<file path="src/rtl/counter_pkg.sv">
// Shared codes for the upstream counter stage and the event monitor:
// counter mode encodings, event type encodings and the record layout.
package counter_pkg;

  typedef enum logic [1:0] {
    MODE_INC  = 2'b00,
    MODE_DEC1 = 2'b01,
    MODE_DEC3 = 2'b10,
    MODE_LOAD = 2'b11
  } mode_e;

  // Bit 1 flags a load edge, bit 0 a carry/borrow; EV_NONE is never stored.
  typedef enum logic [1:0] {
    EV_NONE = 2'b00,
    EV_RCO  = 2'b01,
    EV_LOAD = 2'b10,
    EV_BOTH = 2'b11
  } ev_type_e;

  localparam int REC_W = 8;

  function automatic logic [REC_W-1:0] pack_record(input ev_type_e   ev_type,
                                                   input logic [1:0] mode,
                                                   input logic [3:0] q);
    return {ev_type, mode, q};
  endfunction

endpackage

</file>
<file path="src/rtl/event_fifo.sv">
// First-word-fall-through FIFO for event records; occupancy counter drives
// full/empty, pointers wrap naturally at power-of-two DEPTH.
module event_fifo #(
  parameter int DEPTH = 4,
  parameter int WIDTH = 8
) (
  input  logic                       clk,
  input  logic                       reset,
  input  logic                       push,
  input  logic                       pop,
  input  logic [WIDTH-1:0]           wdata,
  output logic [WIDTH-1:0]           rdata,
  output logic [$clog2(DEPTH):0]     level,
  output logic                       full,
  output logic                       empty
);

  localparam int PTR_W = $clog2(DEPTH);
  localparam int LVL_W = PTR_W + 1;

  logic [WIDTH-1:0] mem_q [DEPTH];
  logic [PTR_W-1:0] wr_ptr_q, wr_ptr_d;
  logic [PTR_W-1:0] rd_ptr_q, rd_ptr_d;
  logic [LVL_W-1:0] level_q, level_d;

  assign full  = (level_q == LVL_W'(DEPTH));
  assign empty = (level_q == '0);
  assign level = level_q;
  // Head is masked while empty so the output reads zero after reset.
  assign rdata = empty ? '0 : mem_q[rd_ptr_q];

  always_comb begin
    wr_ptr_d = wr_ptr_q;
    rd_ptr_d = rd_ptr_q;
    level_d  = level_q;
    if (push) wr_ptr_d = wr_ptr_q + PTR_W'(1);
    if (pop)  rd_ptr_d = rd_ptr_q + PTR_W'(1);
    unique case ({push, pop})
      2'b10:   level_d = level_q + LVL_W'(1);
      2'b01:   level_d = level_q - LVL_W'(1);
      default: level_d = level_q;
    endcase
  end

  always_ff @(posedge clk) begin
    if (reset) begin
      wr_ptr_q <= '0;
      rd_ptr_q <= '0;
      level_q  <= '0;
    end else begin
      wr_ptr_q <= wr_ptr_d;
      rd_ptr_q <= rd_ptr_d;
      level_q  <= level_d;
    end
  end

  // Storage carries data only and is never cleared.
  always_ff @(posedge clk) begin
    if (push) mem_q[wr_ptr_q] <= wdata;
  end

endmodule

</file>
<file path="src/rtl/count_event_monitor.sv">
// Watches an upstream counter for carry/borrow and load-edge events, queues a
// record per event cycle, tracks wrap count and a sticky drop flag.
module count_event_monitor
  import counter_pkg::*;
#(
  parameter int DEPTH = 4
) (
  input  logic                   clk,
  input  logic                   reset,
  input  logic [3:0]             cnt_q,
  input  logic                   cnt_rco,
  input  logic                   cnt_load,
  input  logic [1:0]             cnt_mode,
  input  logic                   ev_ready,
  output logic                   ev_valid,
  output logic [7:0]             ev_data,
  output logic [$clog2(DEPTH):0] fifo_level,
  output logic [7:0]             wrap_count,
  output logic                   overflow
);

  logic       load_d_q, load_d_d;
  logic [7:0] wrap_count_q, wrap_count_d;
  logic       overflow_q, overflow_d;

  logic       rco_ev, load_ev, any_ev;
  ev_type_e   ev_type;
  logic [7:0] record;
  logic       push, pop, full, empty;

  assign rco_ev  = cnt_rco;
  assign load_ev = cnt_load & ~load_d_q;
  assign any_ev  = rco_ev | load_ev;
  assign ev_type = ev_type_e'({load_ev, rco_ev});
  assign record  = pack_record(ev_type, cnt_mode, cnt_q);

  assign pop  = ~empty & ev_ready;
  // A full FIFO still accepts when the head leaves in the same cycle.
  assign push = ~reset & any_ev & (~full | pop);

  always_comb begin
    load_d_d     = cnt_load;
    wrap_count_d = wrap_count_q + 8'(rco_ev);
    overflow_d   = overflow_q | (any_ev & full & ~pop);
  end

  always_ff @(posedge clk) begin
    if (reset) begin
      load_d_q     <= 1'b0;
      wrap_count_q <= '0;
      overflow_q   <= 1'b0;
    end else begin
      load_d_q     <= load_d_d;
      wrap_count_q <= wrap_count_d;
      overflow_q   <= overflow_d;
    end
  end

  event_fifo #(
    .DEPTH (DEPTH),
    .WIDTH (REC_W)
  ) u_fifo (
    .clk   (clk),
    .reset (reset),
    .push  (push),
    .pop   (pop),
    .wdata (record),
    .rdata (ev_data),
    .level (fifo_level),
    .full  (full),
    .empty (empty)
  );

  assign ev_valid   = ~empty;
  assign wrap_count = wrap_count_q;
  assign overflow   = overflow_q;

endmodule

</file>
<file path="config.mk">
export PLATFORM = ihp-sg13g2
export DESIGN_NAME = count_event_monitor
export DESIGN_NICKNAME = d
export VERILOG_FILES = /design/src/rtl/counter_pkg.sv /design/src/rtl/event_fifo.sv /design/src/rtl/count_event_monitor.sv
export SDC_FILE = /design/constraint.sdc
export NUM_CORES = 1
export LEC_CHECK = 0
export BUFFER_PORTS_ARGS = -buffer_cell sg13g2_buf_1
export CORE_MARGIN = 25
export CORE_UTILIZATION = 30
export CTS_BUF_LIST = sg13g2_buf_8
export DETAILED_ROUTE_END_ITERATION = 8
export GPL_ROUTABILITY_DRIVEN = 0
export REMOVE_ABC_BUFFERS = 1
export SYNTH_ARGS = -nofsm -noshare
export SYNTH_HDL_FRONTEND = slang
export SYNTH_SLANG_ARGS = --single-unit
</file>
<file path="constraint.sdc">
create_clock -name clk -period 1.1 [get_ports clk]
set_input_delay 0.055 -clock clk [delete_from_list [all_inputs] [get_ports clk]]
set_output_delay 0.055 -clock clk [all_outputs]
set_load 0.01 [all_outputs]
</file>
==> Word level (Yosys, flattened, before mapping) <==
Memory sizes are Yosys's and may differ from the RTL's. A register that Yosys moved wholly into a read port is not among the register bits.
Cells that the tools add are included.
{ "totals": {"output_inout_bits": 21, "mem_bits_rw": 32, "n_memories": 1, "register_bits": 17} }
{ "memory_table": {"columns": ["name", "depth", "word_bits", "read_ports", "rd_ports_with_merged_regs", "write_ports", "line", "text"], "rows": [
  ["u_fifo.mem_q", 4, 8, 1, 1, 1, "event_fifo.sv:21", "logic [WIDTH-1:0] mem_q [DEPTH];"]
]} }
{ "op_classes": {"muxes": 6, "reduce_logical": 2, "eq_ne": 3, "add_sub_neg": 5, "bitwise_logic": 14} }
{ "op_table": {"columns": ["cell", "count"], "rows": [
  ["adder 8 x 1 -> 8 bit", 1],
  ["two-way mux 8 bit", 1],
  ["bitwise AND 1 bit", 6],
  ["one-hot mux 3 bit (2 select lines)", 1],
  ["NOT 1 bit", 5],
  ["adder 2 x 1 -> 2 bit, second input constant", 2],
  ["two-way mux 2 bit", 2],
  ["adder 3 x 1 -> 3 bit, second input constant", 1],
  ["== test 3 bit, second input constant", 1],
  ["logical NOT 3 bit", 1],
  ["OR 1 bit", 3],
  ["subtractor 3 x 1 -> 3 bit, second input constant", 1],
  ["== test 2 x 1 -> 1 bit, second input constant", 1],
  ["== test 2 bit, second input constant", 1],
  ["two-way mux 1 bit", 2],
  ["nonzero test 2 bit", 1]
]} }

==> Depth between registers and ports, before layout <==
Gate-level depths: netlist of the first run.
{ "logic_depth": {"ltp_word": 7, "ltp_mapped": 7, "depth_no_buf": 5} }

==> Hierarchy <==
From an unflattened synthesis of the first run, not the netlist that was laid out.
{ "hier_totals": {"hier_cells": 176, "area_unflattened_um2": 4278.3} }
{ "by_module_without_submodules": {"columns": ["mod", "instances", "cells_per_inst", "area_per_inst_um2"], "rows": [
  ["event_fifo", 1, 130, 3440.1],
  ["count_event_monitor", 1, 46, 838.3]
]} }

==> Worst setup path before layout of the first run <==
Ideal clock, no wire load.
{ "synth_path": {"path_type": "reg2reg", "from": "reg u_fifo.level_q[2], in the netlist u_fifo.level[2]", "to": "mem u_fifo.mem_q[3][0]", "setup_time_ns": 0.118, "arrival_time_ns": 1.025, "stages_incl_launch_ff": 6, "n_path_buf": 0, "required_time_ns": 0.982, "period_less_slack_ns": 1.143, "path_slack_ns": -0.043, "path_cell_list": "dfrbpq_1 -> nor2b_1 -> a221oi_1 -> and2_1 -> nand2_2 -> mux2_1"} }
{ "synth_via": {"elab_chain_cells": 7} }
{ "synth_rtl": {"columns": ["element", "line", "text"], "rows": [
  ["start: declaration", "event_fifo.sv:24", "logic [LVL_W-1:0] level_q, level_d;"],
  ["start signal: assignment", "event_fifo.sv:53", "level_q <= level_d;"],
  ["logical NOT 3 bit", "event_fifo.sv:27", "assign empty = (level_q == '0);"],
  ["NOT 1 bit", "count_event_monitor.sv:37", "assign pop = ~empty & ev_ready;"],
  ["bitwise AND 1 bit", "count_event_monitor.sv:37", null],
  ["OR 1 bit (*)", "count_event_monitor.sv:39", "assign push = ~reset & any_ev & (~full | pop);"],
  ["bitwise AND 1 bit (*)", "count_event_monitor.sv:39", null],
  ["two-way mux 1 bit (*)", "event_fifo.sv:59", "if (push) mem_q[wr_ptr_q] <= wdata;"],
  ["two-way mux 1 bit (implied by the code) (*)", "event_fifo.sv:59", null],
  ["end: declaration", "event_fifo.sv:21", null]
]} }
Mark *: on every way between the ends. The rest lies on a longest branch, timed or not.

==> Final worst setup path of the first run <==
{ "layout_path": {"from": "reg load_d_q", "to": "mem u_fifo.mem_q[2][1]"} }
{ "layout_via": {"elab_chain_cells": 7} }
{ "layout_rtl": {"columns": ["element", "line", "text"], "rows": [
  ["start: declaration", "count_event_monitor.sv:22", "logic load_d_q, load_d_d;"],
  ["start signal: assignment", "count_event_monitor.sv:53", "load_d_q <= load_d_d;"],
  ["NOT 1 bit", "count_event_monitor.sv:32", "assign load_ev = cnt_load & ~load_d_q;"],
  ["bitwise AND 1 bit", "count_event_monitor.sv:32", null],
  ["OR 1 bit", "count_event_monitor.sv:33", "assign any_ev = rco_ev | load_ev;"],
  ["bitwise AND 1 bit (2 in a row)", "count_event_monitor.sv:39", null],
  ["two-way mux 1 bit", "event_fifo.sv:59", null],
  ["two-way mux 1 bit (implied by the code)", "event_fifo.sv:59", null]
]} }
Every way passes these cells.

==> flow_metrics.py, run 1 <==
metrics = {
    "outcome": {
        "status": "finished clean",
    },
    "worst_setup_path": {
        "arrival_ns": 1.11,
        "worstSetupEndpoint": "u_fifo.mem_q[2][1]",
        "critPathMaxStageDelay_ns": 0.17,
        "critPathKind": "flip-flop to flip-flop",
        "cp_max_fo": 4,
        "endpoint_kind": "flip-flop",
        "reg2reg_depth": 6,
        "cp_slowest_cell": "dfrbpq_1",
        "r2r_slack_ns": 0.04,
        "critPathMostFrequentCell": "buf_2",
        "timing.rr.end": "u_fifo.mem_q[2][1]",
        "timing.rr.start": "load_d_q",
        "cp_cell_sequence": "nand2b_1, a221oi_1, buf_2, nand3b_1, buf_2, mux2_1",
        "critPathLaunchType": "flip-flop",
        "crit_start": "load_d_q",
        "required_ns": 1.16,
    },
    "sta": {
        "skew_ns": 0.001765,
        "min_period_over_period_pct": 96.24,
        "fin_crit_ns": 1.059,
        "setup-violations-final": 0,
        "rsz0062_at_grt": "true",
        "drv_slew": 0,
        "tightestPinTransition_ns": 0.2915,
        "relSlewSlack_pct": 88.37,
        "drv_fanout": 0,
        "fmax_mhz": 944.6,
        "hold_viol_final": 0,
        "finalWorstSetupSlack_ns": 0.04138,
    },
    "pwr": {
        "power_density_nw_per_um2": 893.5,
        "ir_drop_mv": 7.466,
        "finalPower_w": 0.004732,
        "leakage_nw": 566.4,
    },
    "logic_synthesis": {
        "yosys-top-cells-area": "dfrbpq_1 58%, mux2_1 12%, mux4_1 7.0%",
        "ys.flop_type": "dfrbpq_1",
        "synth_top_area_share_pct": 57.78,
        "synth-seq-cells": 51,
        "synth_cell_types": 29,
        "yosysSeqAreaShare_pct": 57.78,
        "yosysTopAreaCell": "dfrbpq_1",
        "synth_common_cells": "51 x dfrbpq_1, 28 x mux2_1, 19 x nor2_1, 12 x and2_1",
        "synth_area_um2": 4324,
        "synth.most_common_cell": "dfrbpq_1",
        "synthCells": 194,
        "yosysWarnings": 1,
        "syn_area_per_cell_um2": 22.29,
    },
    "placed_design": {
        "dp_cells": 290,
        "port_buffers": 31,
        "post-place-ws_ns": 0.03988,
        "post_dp_cell_area_um2": 5037,
        "dp_hpwl_um": 5662,
    },
    "clock_network": {
        "cts.reportedPaths.clkPinSlew_ns": 0.03,
        "clockRootBuffer": "buf_8",
        "clk_latency_ns": 0.18,
        "hold_buffers": 0,
        "htreeDepth": 3,
        "cts_buffer_depth": 2,
        "clock_sinks": 51,
        "numCtsBuffers": 9,
        "cts_tree": "done",
        "post-cts-setup-buffers": 0,
    },
    "global_routing": {
        "grt_first_pass_wirelength_um": 11340,
        "grt_overflow": 0,
        "antenna_found_initial": 0,
        "grt_usage_pct": 3.647,
        "first_global_vias": 1723,
        "grt_max_degree": 9,
    },
    "drt": {
        "wl_per_cell_um": 23.66,
        "top_layer": "Metal4",
        "wl_metal4_um": 21,
        "drt_wl_total_um": 7194,
        "drc": 0,
        "wl_metal2_um": 3876,
        "wl_metal3_um": 3296,
        "vias": 1538,
        "initialDrtViolationCount": 46,
        "drt_first_pass_iters": 4,
        "viasPerCell": 5.059,
        "ant_nets": 0,
    },
    "cells_and_area": {
        "utilization_pct": 37.82,
        "syn2layout_area_growth_pct": 22.49,
        "final_cells": 304,
        "fin_nets": 312,
        "drive_above_1_share_pct": 8.224,
        "fin_area_um2": 5296,
        "antenna_cells": 0,
    },
    "floorplan": {
        "coreArea_um2": 14010,
        "die_w_um": 170.1,
        "die_h_um": 170.1,
        "tapCellCount": 0,
        "fp-row-count": 31,
        "initial_utilization_pct": 30.87,
        "io-pin-count": 32,
        "dieArea_um2": 28920,
    },
    "min_path": {
        "hp-class": "primary input to flip-flop",
    },
    "run": {
        "maxCapViolCount": 0,
    },
}
==> timing repair <==
action                     4_1_cts  5_1_grt
setup endpoints to repair        2       27
pin swaps                        0        0
gates resized for setup          4        4
==> layer usage <==
metal	vias to the layer above	global-route usage [%]
Metal4	0	0
Metal2	644	8.630
Metal1	886	-
Metal5	-	0
Metal3	8	6.208
==> metrics by stage <==
| step | setup TNS [ns] | hold WS, ns |
|---|---|---|
| 5_1_grt | -0.5035 | 0.06627 |
| 3_5_place_dp | 0 | 0.2567 |
| 3_3_place_gp | 0 | 0.2518 |
| 2_1_floorplan | -3.665 | 0.1077 |
| 6_report | 0 | 0.06451 |
| 4_1_cts | 0 | 0.05900 |
==> placed cells by master, fill, tap and decap left out <==
cell type and count:
a21oi_1 2, buf_8 10, or3_1 1, dfrbpq_1 51, and3_1 1, nand3_1 4
nand4_1 2, and2_1 12, mux4_1 8, and4_1 1, xnor2_1 7, inv_1 12
nand2_1 9, nor4_1 3, tiehi 51, buf_4 4, nand2b_1 3, nor3_1 2
nor2_2 2, xor2_1 6, buf_2 8, mux2_1 28, nand2_2 1, o21ai_1 9
buf_1 43, nor2b_1 3, a221oi_1 2, nand3b_1 1, nor2_1 18
==> critical path, delay by kind of cell, from the launching register on <==
kind	cells	cell delay, ns
mux	1	0.14
buf+inv	2	0.26
simple gates	2	0.19
flops	1	0.17
compound gates	1	0.17
==> cell type report <==
type | instances | area (µm²)
clock buffer | 9 | 212.3
clock inverter | 5 | 27.22
fill | 891 | 8709
inverter | 7 | 38.10
multi-input combinational | 125 | 1684
sequential | 51 | 2498
tie | 51 | 370.1
timing repair buffer | 56 | 466.3
==> worst min path at each step <==
stage	startpoint	end	slack, ns	depth (start not counted)
floorplan	reset	u_fifo.wr_ptr_q[1]	0.11	1
global placement	cnt_load	load_d_q	0.25	2
detailed placement	cnt_load	load_d_q	0.26	2
CTS	cnt_load	load_d_q	0.06	2
global route	cnt_load	load_d_q	0.07	2
finish	cnt_load	load_d_q	0.06	2
==> report_power, final <==
group          internal, W  total (W)  switching, W
Sequential         0.00298    0.00310      0.000124
Combinational     0.000336   0.000554      0.000219
Clock             0.000616    0.00108      0.000460
==> logic make-up (layout without fill, tap and decap cells) <==
logic type	count (synthesis)	in the layout	share of synthesized area [%]
AND/OR/NAND/NOR	63	63	12.72
flip-flops	51	51	57.78
multiplexers	36	36	18.80
buffers and inverters	17	77	3.189
AO/OA/AOI/OAI	13	13	2.979
XOR/XNOR	13	13	4.364
other	1	51	0.1679
==> sequential cells by signal, indices dropped and copies added (netlist names), named ones only <==
name,cells
u_fifo.mem_q,32
load_d_q,1
u_fifo.rd_ptr_q,2
overflow,1
u_fifo.level,3
u_fifo.wr_ptr_q,2
wrap_count,8
No activity file was read; power rests on OpenSTA's default activity.
==> run 2, diff against run 1 <==
CELL_PAD_IN_SITES_DETAIL_PLACEMENT = 1   (was unset)
CELL_PAD_IN_SITES_GLOBAL_PLACEMENT = 1   (was unset)
PLACE_DENSITY_LB_ADDON = 0.1   (was unset)
==> run 2 against run 1 <==
Compared with the run above:
- first-iteration DRC count is 6.5% lower
- register-to-register slack worse by 0.03 ns
- total power up 0.76%
- routed wire length is 3.5% higher
- global-route usage is 0.18 points higher
- utilization increased by 0.84 points
- fmax fell by 2.7%
- hold slack got worse by 0.012 ns
- critical path depth grew 1
- critical path type unchanged
- critical endpoint is now u_fifo.mem_q[0][1]
==> flow_metrics.py, run 2 (same netlist as run 1, synthesis figures left out) <==
metrics = {
    "sta": {
        "hold_viol_final": 0,
        "tightestPinTransition_ns": 0.2785,
        "fin_crit_ns": 1.088,
        "rsz0062_at_grt": "true",
        "setup-violations-final": 0,
        "relSlewSlack_pct": 88.89,
        "drv_fanout": 0,
        "drv_slew": 0,
        "skew_ns": 0.001974,
        "min_period_over_period_pct": 98.92,
        "finalWorstSetupSlack_ns": 0.01191,
        "fmax_mhz": 919.0,
    },
    "cells_and_area": {
        "regMostFlops": "u_fifo.mem_q",
        "utilization_pct": 38.66,
        "fin_nets": 318,
        "antenna_cells": 0,
        "final_cell_mix": "51 x dfrbpq_1, 51 x tiehi, 46 x buf_1",
        "drive_above_1_share_pct": 10.32,
        "largest_register_ffs": 32,
        "syn2layout_area_growth_pct": 25.22,
    },
    "global_routing": {
        "first_global_vias": 1824,
        "grt_first_pass_wirelength_um": 12000,
        "grt_max_degree": 9,
        "antenna_found_initial": 0,
        "grt_usage_pct": 3.826,
        "grt_overflow": 0,
    },
    "pwr": {
        "p_seq_share_pct": 65.0,
        "swShare_pct": 16.92,
        "ir_drop_mv": 9.231,
        "power_density_nw_per_um2": 880.6,
        "switching_power_w": 0.0008068,
        "leakage_nw": 539.1,
        "internal_power_w": 0.003961,
        "clkPwrFrac_pct": 22.7,
        "combinationalPowerShare_pct": 12.3,
    },
    "floorplan": {
        "initial_utilization_pct": 30.87,
        "die_h_um": 170.1,
        "coreArea_um2": 14010,
        "tapCellCount": 0,
        "dieArea_um2": 28920,
        "die_w_um": 170.1,
        "io-pin-count": 32,
        "fp-row-count": 31,
    },
    "drt": {
        "drt_first_pass_iters": 4,
        "ant_nets": 0,
        "wl_per_cell_um": 24.02,
        "vias": 1579,
        "viasPerCell": 5.094,
        "drt_wl_total_um": 7447,
        "drc": 0,
        "initialDrtViolationCount": 43,
    },
    "worst_setup_path": {
        "critPathMaxStageDelay_ns": 0.17,
        "cp_max_fo": 6,
        "cp_slowest_cell": "dfrbpq_1",
        "cp_cell_sequence": "nand2b_1, a221oi_1, buf_2, buf_1, nand2_2, buf_8, mux2_1",
        "arrival_ns": 1.15,
        "required_ns": 1.16,
        "critPathLaunchType": "flip-flop",
        "endpoint_kind": "flip-flop",
        "critPathKind": "flip-flop to flip-flop",
    },
    "clock_network": {
        "clk_latency_ns": 0.17,
        "numCtsBuffers": 9,
        "cts_tree": "done",
        "clockRootBuffer": "buf_8",
        "hold_buffers": 0,
        "cts_buffer_depth": 2,
        "clock_sinks": 51,
        "cts.reportedPaths.clkPinSlew_ns": 0.03,
        "htreeDepth": 3,
    },
    "min_path": {
        "hp-class": "primary input to flip-flop",
    },
    "placed_design": {
        "post-place-ws_ns": -0.01172,
        "dp_hpwl_um": 5734,
        "port_buffers": 31,
    },
    "outcome": {
        "status": "finished clean",
    },
    "run": {
        "maxCapViolCount": 0,
    },
}
==> run 2: path summary, 6_finish.rpt <==
kind                      start                  to  slack, ns  cells past startpoint
max                    load_d_q  u_fifo.mem_q[0][1]       0.01                      7
min                    cnt_load            load_d_q       0.05                      2
max reg2reg            load_d_q  u_fifo.mem_q[0][1]       0.01                      7
min reg2reg  u_fifo.mem_q[0][7]  u_fifo.mem_q[0][7]       0.28                      2
==> run 2: metal layers <==
layer	up-vias	track usage, %	wire length, µm
Metal1	902	-	-
Metal2	675	9.146	4005
Metal3	2	6.438	3436
Metal4	0	0	5
Metal5	-	0	0
==> run 2: metrics by stage <==
step                      cell area, µm²  setup TNS [ns]  total power (W)  instances  hold WS, ns
after global routing                5414          -2.151         0.004998        310      0.04102
after floorplan                     4587          -3.665         0.003484        234       0.1077
after CTS                           5300        -0.03546         0.004790        306      0.04186
final                               5414               0         0.004768        310      0.05249
after global placement              5035               0         0.003678        291       0.2377
after detailed placement            5035        -0.05829         0.003683        291       0.2384
==> run 2: final cells by class <==
class | instances | area (µm²)
multi-input combinational | 125 | 1698
sequential | 51 | 2498
inverter | 7 | 38.10
clock buffer | 9 | 212.3
tie | 51 | 370.1
timing repair buffer | 62 | 569.7
clock inverter | 5 | 27.22
fill | 962 | 8591
==> run 2: power groups by stage <==
stage / clock, W / combinational, W / sequential, W
floorplan: 0 / 0.000385 / 0.00310
global placement: 0 / 0.000549 / 0.00313
detailed placement: 0 / 0.000554 / 0.00313
CTS: 0.00112 / 0.000565 / 0.00310
global route: 0.00119 / 0.000668 / 0.00314
finish: 0.00108 / 0.000589 / 0.00310
==> run 2: timing repair <==
item | in CTS | in global routing
resized for setup | 6 | 17
endpoints found under the setup margin | 14 | 43
setup buffers | 1 | 4
pin swaps | 1 | 3
==> run 2: worst max-delay path, delay by kind of cell (launching register included) <==
kind                   cells  cell delay, ns
flip-flops                 1            0.17
AO/OA/AOI/OAI              1            0.17
buffers and inverters      3            0.31
multiplexers               1            0.13
AND/OR/NAND/NOR            2            0.18
==> run 3, diff against run 2 <==
CORE_ASPECT_RATIO = 2   (was unset)
==> run 3 against run 2 <==
Compared with the run above:
- flip-flop and latch count unchanged
- register-to-register slack barely moved
- total power decreased by 0.19%
- clock-buffer cell count unchanged
- clock power about the same
- non-clock buffer count increased by 2
- global-route usage up 0.36 points
- clock skew rose by 0.0014 ns
- first-iteration DRC count decreased by 14%
- critical path type unchanged
==> flow_metrics.py, run 3 (same netlist as run 1, synthesis figures left out) <==
metrics = {
    "outcome": {
        "status": "finished clean",
    },
    "global_routing": {
        "grt_usage_pct": 4.181,
        "first_global_vias": 1772,
        "grt_first_pass_wirelength_um": 13040,
        "grt_max_degree": 9,
        "grt_overflow": 0,
        "antenna_found_initial": 0,
    },
    "floorplan": {
        "initial_utilization_pct": 30.95,
        "fp-row-count": 44,
        "dieArea_um2": 29650,
        "die_w_um": 134.9,
        "die_h_um": 219.8,
        "tapCellCount": 0,
        "coreArea_um2": 13970,
        "io-pin-count": 32,
    },
    "drt": {
        "vias": 1609,
        "wl_per_cell_um": 26.52,
        "initialDrtViolationCount": 37,
        "drc": 0,
        "drt_first_pass_iters": 4,
        "viasPerCell": 5.157,
        "ant_nets": 0,
        "drt_wl_total_um": 8275,
    },
    "placed_design": {
        "dp_cells": 291,
        "port_buffers": 31,
        "dp_hpwl_um": 6520,
        "post-place-ws_ns": -0.03241,
    },
    "worst_setup_path": {
        "arrival_ns": 1.14,
        "endpoint_kind": "flip-flop",
        "cp_slowest_cell": "a221oi_1",
        "required_ns": 1.16,
        "critPathMaxStageDelay_ns": 0.19,
        "cp_cell_sequence": "nand2b_1, a221oi_1, buf_2, nand3b_1, buf_2, mux2_1",
        "critPathLaunchType": "flip-flop",
        "critPathKind": "flip-flop to flip-flop",
        "crit_buf_inv": 2,
        "critPathMostFrequentCell": "buf_2",
        "cp_top_family": "buffers and inverters",
        "cp_max_fo": 5,
        "r2r_slack_ns": 0.02,
    },
    "cells_and_area": {
        "n_fill_cell": 981,
        "syn2layout_area_growth_pct": 24.76,
        "final_cells": 312,
        "antenna_cells": 0,
        "drive_above_1_share_pct": 10.26,
        "multiInputGateArea_um2": 1696,
        "mostFrequentLayoutCell": "tiehi",
        "final_cell_mix": "51 x tiehi, 50 x buf_1, 48 x dfrbpq_1",
        "regMostFlops": "u_fifo.mem_q",
        "fin_nets": 320,
        "regArea_um2": 2504,
        "largest_register_ffs": 32,
    },
    "sta": {
        "min_period_over_period_pct": 98.14,
        "setup-violations-final": 0,
        "finalWorstSetupSlack_ns": 0.02047,
        "tightestPinTransition_ns": 0.2905,
        "relSlewSlack_pct": 88.41,
        "rsz0062_at_grt": "true",
        "setup_tns_ns": 0,
        "skew_ns": 0.003347,
        "fmax_mhz": 926.3,
        "fin_crit_ns": 1.080,
        "drv_slew": 0,
        "drv_fanout": 0,
        "hold_viol_final": 0,
    },
    "pwr": {
        "leakage_nw": 533.7,
        "power_density_nw_per_um2": 882.2,
        "ir_drop_mv": 6.217,
        "finalPower_w": 0.004759,
    },
    "min_path": {
        "hp-class": "primary input to flip-flop",
    },
    "clock_network": {
        "cts_tree": "done",
        "clockRootBuffer": "buf_8",
        "cts_buffer_depth": 2,
        "numCtsBuffers": 9,
        "clk_latency_ns": 0.18,
        "htreeDepth": 3,
        "cts.reportedPaths.clkPinSlew_ns": 0.03,
        "clock_sinks": 51,
    },
    "run": {
        "maxCapViolCount": 0,
    },
}
## run 3: changes by cell type in the layout (fill, tap and decap cells not counted), sizes merged
cell  delta
buf      +2
## run 3: metrics by stage
step           area (µm²)  utilization, %  hold slack, ns
6_report             5394           38.61         0.05135
4_1_cts              5345           38.26         0.04040
3_3_place_gp         5031           36.01          0.2394
3_5_place_dp         5031           36.01          0.2345
5_1_grt              5394           38.61         0.05195
2_1_floorplan        4587               -          0.1077
## run 3: repair_timing
action	4_1_cts	5_1_grt
resized for setup	11	10
endpoints found under the setup margin	28	43
hold buffers	0	0
pin swaps	0	4
endpoints found under the hold margin	0	0
setup buffers	5	2
## run 3: power breakdown
part	switching (W)	internal, W	total (W)
logic	0.000219	0.000345	0.000564
registers	0.000137	0.00298	0.00312
clock network	0.000461	0.000616	0.00108
total	0.000817	0.00394	0.00476
## run 3: worst paths after layout
| kind | endpoint | start | cells past startpoint |
|---|---|---|---|
| max | u_fifo.mem_q[2][0] | load_d_q | 6 |
| min | load_d_q | cnt_load | 2 |
| max reg2reg | u_fifo.mem_q[2][0] | load_d_q | 6 |
| min reg2reg | u_fifo.mem_q[2][6] | u_fifo.mem_q[2][6] | 2 |
## run 3: per-layer routing
layer / up-vias / GRT usage (%) / wire (µm) / share of wire (%)
Metal3: 2 / 5.543 / 3036 / 37
Metal1: 904 / - / - / -
Metal4: 0 / 0 / 3 / 0.036
Metal5: - / 0 / 0 / 0
Metal2: 703 / 11.86 / 5235 / 63
## run 3: area by class of cell
type,count,share of cell area (%)
Tie cell,51,6.862
Timing Repair Buffer,64,10.12
Sequential cell,51,46.42
Clock buffer,9,3.935
Clock inverter,5,0.5045
Multi-Input combinational cell,125,31.45
Inverter,7,0.7064
